## config.mk

```make
export PLATFORM = ihp-sg13g2
export DESIGN_NAME = life_tracker
export DESIGN_NICKNAME = d
export VERILOG_FILES = /design/src/rtl/life_tracker.sv
export SDC_FILE = /design/constraint.sdc
export NUM_CORES = 1
export LEC_CHECK = 0
export BUFFER_PORTS_ARGS = -buffer_cell sg13g2_buf_2
export CAP_MARGIN = 40
export CORE_MARGIN = 20
export CORE_UTILIZATION = 37
export DETAILED_ROUTE_END_ITERATION = 8
export GPL_TIMING_DRIVEN = 0
export PLACE_DENSITY = 0.53
export SETUP_SLACK_MARGIN = 0.1
export SKIP_LAST_GASP = 1
export SLEW_MARGIN = 25
export SYNTH_ARGS = -nofsm -noshare
export SYNTH_HDL_FRONTEND = slang
export SYNTH_SLANG_ARGS = --single-unit
export TNS_END_PERCENT = 10
```

## constraint.sdc

```tcl
create_clock -name Clk -period 1.6 [get_ports Clk]
set_input_delay 0.24 -clock Clk [delete_from_list [all_inputs] [get_ports Clk]]
set_output_delay 0.24 -clock Clk [all_outputs]
set_load 0.005 [all_outputs]
```

## src/rtl/life_tracker.sv

```systemverilog
// life_tracker: player life bookkeeping for the game-state FSM.
// Counts lives, takes at most one ship/meteor hit per video frame, runs a
// post-hit invulnerability window with a sprite blink, and raises a sticky
// player_die once the last life is gone. start_screen re-arms everything.
// Optional build macro: LIFE_TRACKER_EXTRA_LIFE_EN adds the bonus_pickup
// input, which grants an extra life (saturating at MAX_LIVES).

module life_tracker #(
    parameter int START_LIVES   = 3,
    parameter int MAX_LIVES     = 7,
    parameter int INVULN_FRAMES = 120,
    parameter int BLINK_FRAMES  = 8
) (
    input  logic                           Clk,
    input  logic                           Reset,
    input  logic                           frame_tick,
    input  logic                           collision,
    input  logic                           start_screen,
    input  logic                           game_screen,
`ifdef LIFE_TRACKER_EXTRA_LIFE_EN
    input  logic                           bonus_pickup,
`endif
    output logic                           player_die,
    output logic [$clog2(MAX_LIVES+1)-1:0] lives,
    output logic                           invincible,
    output logic                           blink
);

    localparam int LIVES_W = $clog2(MAX_LIVES + 1);
    localparam int INV_W   = $clog2(INVULN_FRAMES + 1);
    localparam int BLINK_W = $clog2(BLINK_FRAMES + 1);

    typedef enum logic [1:0] {
        IDLE,
        ALIVE,
        INVULN,
        DEAD
    } state_t;

    state_t             state;
    logic [INV_W-1:0]   inv_cnt;
    logic [BLINK_W-1:0] blink_cnt;

    logic               hit;
    logic               bonus;
    logic [LIVES_W-1:0] lives_up;

    // Frame-qualified hit/bonus events and the saturating increment of lives.
    always_comb begin
        hit = frame_tick & collision;
`ifdef LIFE_TRACKER_EXTRA_LIFE_EN
        bonus = frame_tick & bonus_pickup;
`else
        bonus = 1'b0;
`endif
        lives_up = (lives >= LIVES_W'(MAX_LIVES)) ? lives : lives + LIVES_W'(1);
    end

    // Life-tracking state machine; every output is registered here.
    always_ff @(posedge Clk or negedge Reset) begin
        if (!Reset) begin
            state      <= IDLE;
            lives      <= LIVES_W'(START_LIVES);
            player_die <= 1'b0;
            invincible <= 1'b0;
            blink      <= 1'b1;
            inv_cnt    <= '0;
            blink_cnt  <= '0;
        end else if (start_screen) begin
            state      <= IDLE;
            lives      <= LIVES_W'(START_LIVES);
            player_die <= 1'b0;
            invincible <= 1'b0;
            blink      <= 1'b1;
            inv_cnt    <= '0;
            blink_cnt  <= '0;
        end else begin
            case (state)
                IDLE: begin
                    player_die <= 1'b0;
                    invincible <= 1'b0;
                    blink      <= 1'b1;
                    if (game_screen) begin
                        state <= ALIVE;
                    end
                end

                ALIVE: begin
                    if (!game_screen) begin
                        state      <= IDLE;
                        invincible <= 1'b0;
                        blink      <= 1'b1;
                    end else if (hit && bonus) begin
                        state      <= INVULN;
                        inv_cnt    <= INV_W'(INVULN_FRAMES);
                        blink_cnt  <= BLINK_W'(BLINK_FRAMES);
                        invincible <= 1'b1;
                        blink      <= 1'b0;
                    end else if (hit) begin
                        if (lives > LIVES_W'(1)) begin
                            lives      <= lives - LIVES_W'(1);
                            state      <= INVULN;
                            inv_cnt    <= INV_W'(INVULN_FRAMES);
                            blink_cnt  <= BLINK_W'(BLINK_FRAMES);
                            invincible <= 1'b1;
                            blink      <= 1'b0;
                        end else begin
                            lives      <= '0;
                            state      <= DEAD;
                            player_die <= 1'b1;
                            invincible <= 1'b0;
                            blink      <= 1'b0;
                        end
                    end else if (bonus) begin
                        lives <= lives_up;
                    end
                end

                INVULN: begin
                    if (!game_screen) begin
                        state      <= IDLE;
                        invincible <= 1'b0;
                        blink      <= 1'b1;
                        inv_cnt    <= '0;
                        blink_cnt  <= '0;
                    end else if (frame_tick) begin
                        if (bonus) begin
                            lives <= lives_up;
                        end
                        if (inv_cnt <= INV_W'(1)) begin
                            state      <= ALIVE;
                            invincible <= 1'b0;
                            blink      <= 1'b1;
                            inv_cnt    <= '0;
                            blink_cnt  <= '0;
                        end else begin
                            inv_cnt <= inv_cnt - INV_W'(1);
                            if (blink_cnt <= BLINK_W'(1)) begin
                                blink     <= ~blink;
                                blink_cnt <= BLINK_W'(BLINK_FRAMES);
                            end else begin
                                blink_cnt <= blink_cnt - BLINK_W'(1);
                            end
                        end
                    end
                end

                DEAD: begin
                    player_die <= 1'b1;
                    lives      <= '0;
                    invincible <= 1'b0;
                    blink      <= 1'b0;
                end

                default: begin
                    state <= IDLE;
                end
            endcase
        end
    end

endmodule

```

==> metrics.csv <==
metric;value;unit
synth_top_area_share;0.441;
portBuffers;11;
pwr-share-clk;0.210;
synthTopCellsByCount;dfrbpq_1, a21oi_1, o21ai_1;
worstSetupStartpointType;register;
nNetsFinal;165;
path_cells;buf_8 -> buf_1 -> nor2b_2 -> a21oi_2 -> and2_1 -> buf_4 -> buf_1 -> a21o_1 -> a21o_1;
ios;12;
clkSlewWorstSetupHoldPaths;40;ps
tritoncts;built;
p_sw;203;uW
leakage;0.200;uW
r2r_setup_slack;200;ps
h-tree-depth;2;
hold_buffers;0;
placed_area;2260;um2
synth_comb_area_leader;simple AND/OR/NAND/NOR gates;
areaGrowthSynthToFinish;11.0;%
drtAntennaViolNets;0;
post-route-min-period;1400;ps
switching_share;0.191;
comb_power_share;0.133;
synth_compound_area_frac;0.211;
final_cell_area;2340;um2
synth_simple_gate_area_share;0.262;
drive_gt1_frac;0.196;
diodes;0;
skew;2.92;ps
cp.required;1680;ps
grt_pass1_vias;1062;
synth_top_cells_by_area;dfrbpq_1, a21oi_1, o21ai_1;
worstMarginPinSlew;371;ps
slew_violations;0;
wl_metal2;1930;um
synthDistinctLibCells;29;
rsz0062_at_grt;no;
die_area;13300;um2
powerDensity;452;nW/um2
hold_path.class;input pin to register;
taps;0;
routed_wl;3760;um
synth_top_area_cell;dfrbpq_1;
highest-signal-layer;Metal4;
grt_pass1_wl;6210;um
gp_congestion;0.494;
clock_path_buffers;2;
min_period_over_period;0.875;
avgRoutedWirePerCell;23.8;um
grt_max_degree;9;
status;completed;
slowest_stage;dfrbpq_1;
worstPathMaxFanout;8;
synth_xor_area_frac;0;
syn-cell-area;2110;um2
synth_ff_type;dfrbpq_1;
slew_headroom;0.852;
drc;0;
finalHoldViolCount;0;
synthMuxAreaShare;0.0172;
die_h;115;um
peakVddDrop;0.00194;V
core_area;5380;um2
syn_area_per_cell;15.7;um2
die_w;115;um
vias_per_cell;6.65;
ys_seq_area_frac;0.441;
endpoint_kind;register;
root_buffer;buf_4;
max_stage_delay;190;ps
clk_latency;190;ps
vias;1050;
holdPathStages;3;
yosysMostFrequentCell;dfrbpq_1;
grt.total_usage;0.0412;
power.internal;856;uW
pwr-share-seq;0.657;
grt_overflow;0;
crit_arrival;1480;ps
crit_buf_inv;4;
finalSetupTns;0;ps
ys_seq_elements;19;
max_freq;714;MHz
row_count;19;
route.metal3.wl;1740;um
start_util;0.392;
cap_violations;0;
syn_nets;140;
cp_num_cells;9;
antenna_found_initial;0;
synthesis.instances;134;
numClockSinks;19;
hpwl;2870;um
setup_violations;0;
metal4_wirelength;91;um
first_pass_iters;4;
drv_fanout;0;
ys_warn_count;1;
reg2reg_depth;9;
critPathTopFamily;buffers and inverters;
path_class;register to register;
drtIter0Drc;42;
cts_buffers;5;
per-stage QoR:
stage                     power, uW  setup WS [ps]  instances  utilization  hold WS [ps]
final                          1060            200        158        0.435           249
after global routing           1110            117        158        0.435           238
after CTS                      1070            181        158        0.435           242
after detailed placement        843            201        152        0.420           278
after global placement          838            353        145        0.411           279
after floorplan                 794            556        134            -           269
worst paths after layout:
path	start	end
max in group asynchronous	Reset	inv_cnt[4]
min	start_screen	state[1]
max reg2reg	state[1]	blink_cnt[1]
min reg2reg	lives[2]	lives[2]
min in group asynchronous	Reset	blink_cnt[3]
max	state[1]	blink_cnt[1]
sequential cells by signal, summed over array words and instances, names as in the netlist:
signal,cells
player_die,1
lives,3
inv_cnt,7
blink,1
blink_cnt,4
state,2
invincible,1
layout make-up:
class                           instances  area [um2]
Buffer                                  5        99.8
Clock buffer                            5        72.6
Clock inverter                          1        5.44
Fill cell                             336        3040
Inverter                                8        43.5
Multi-Input combinational cell        102        1040
Sequential cell                        19         931
Timing Repair Buffer                   18         151
power by group through the flow:
stage	Clock, uW	Combinational (uW)	Sequential [uW]
after detailed placement	0	139	703
after global routing	258	157	698
after floorplan	0	94.2	700
after global placement	0	135	703
after CTS	232	141	695
final	222	141	696
worst reg2reg max path: cells and delay by family, from the launching register on:
family	cells	stage delay, ps
buffers and inverters	4	470
AOI/OAI and AO/OA	3	330
and+or+nand+nor	2	290
DFF	1	190
cell families after synthesis:
family / Yosys count
AOI/OAI and AO/OA: 44
buffers and inverters: 13
DFF: 19
muxes: 2
and+or+nand+nor: 56
layout by cell type, fill, tap and decap left out:
master / Yosys / final
dfrbpq_1: 19 / 19
a21oi_1: 16 / 16
o21ai_1: 16 / 16
buf_2: 0 / 11
inv_1: 8 / 9
nor2_1: 9 / 9
nand3_1: 9 / 9
a21o_1: 9 / 9
nor3_1: 8 / 8
nand2_1: 7 / 7
buf_4: 2 / 7
buf_1: 0 / 7
nand2b_1: 5 / 5
buf_8: 3 / 3
nor4_2: 2 / 2
nand2b_2: 2 / 2
nor2b_2: 1 / 2
mux2_1: 2 / 2
or4_1: 2 / 2
and2_1: 2 / 2
nand4_1: 2 / 2
a21o_2: 1 / 1
and3_1: 1 / 1
nor3_2: 1 / 1
nand3b_1: 1 / 1
a21oi_2: 1 / 1
or3_1: 1 / 1
or2_1: 1 / 1
nor2_2: 1 / 1
a22oi_1: 1 / 1
repair_timing:
item,CTS,global route
gates resized for setup,0,1
setup endpoints to repair,0,4
setup buffers,0,0
per-layer routing:
metal,GRT usage,vias to the layer above
Metal2,0.101,480
Metal1,-,541
Metal4,0,0
Metal5,0,-
Metal3,0.0682,29
(Power assumes the default switching activity.)
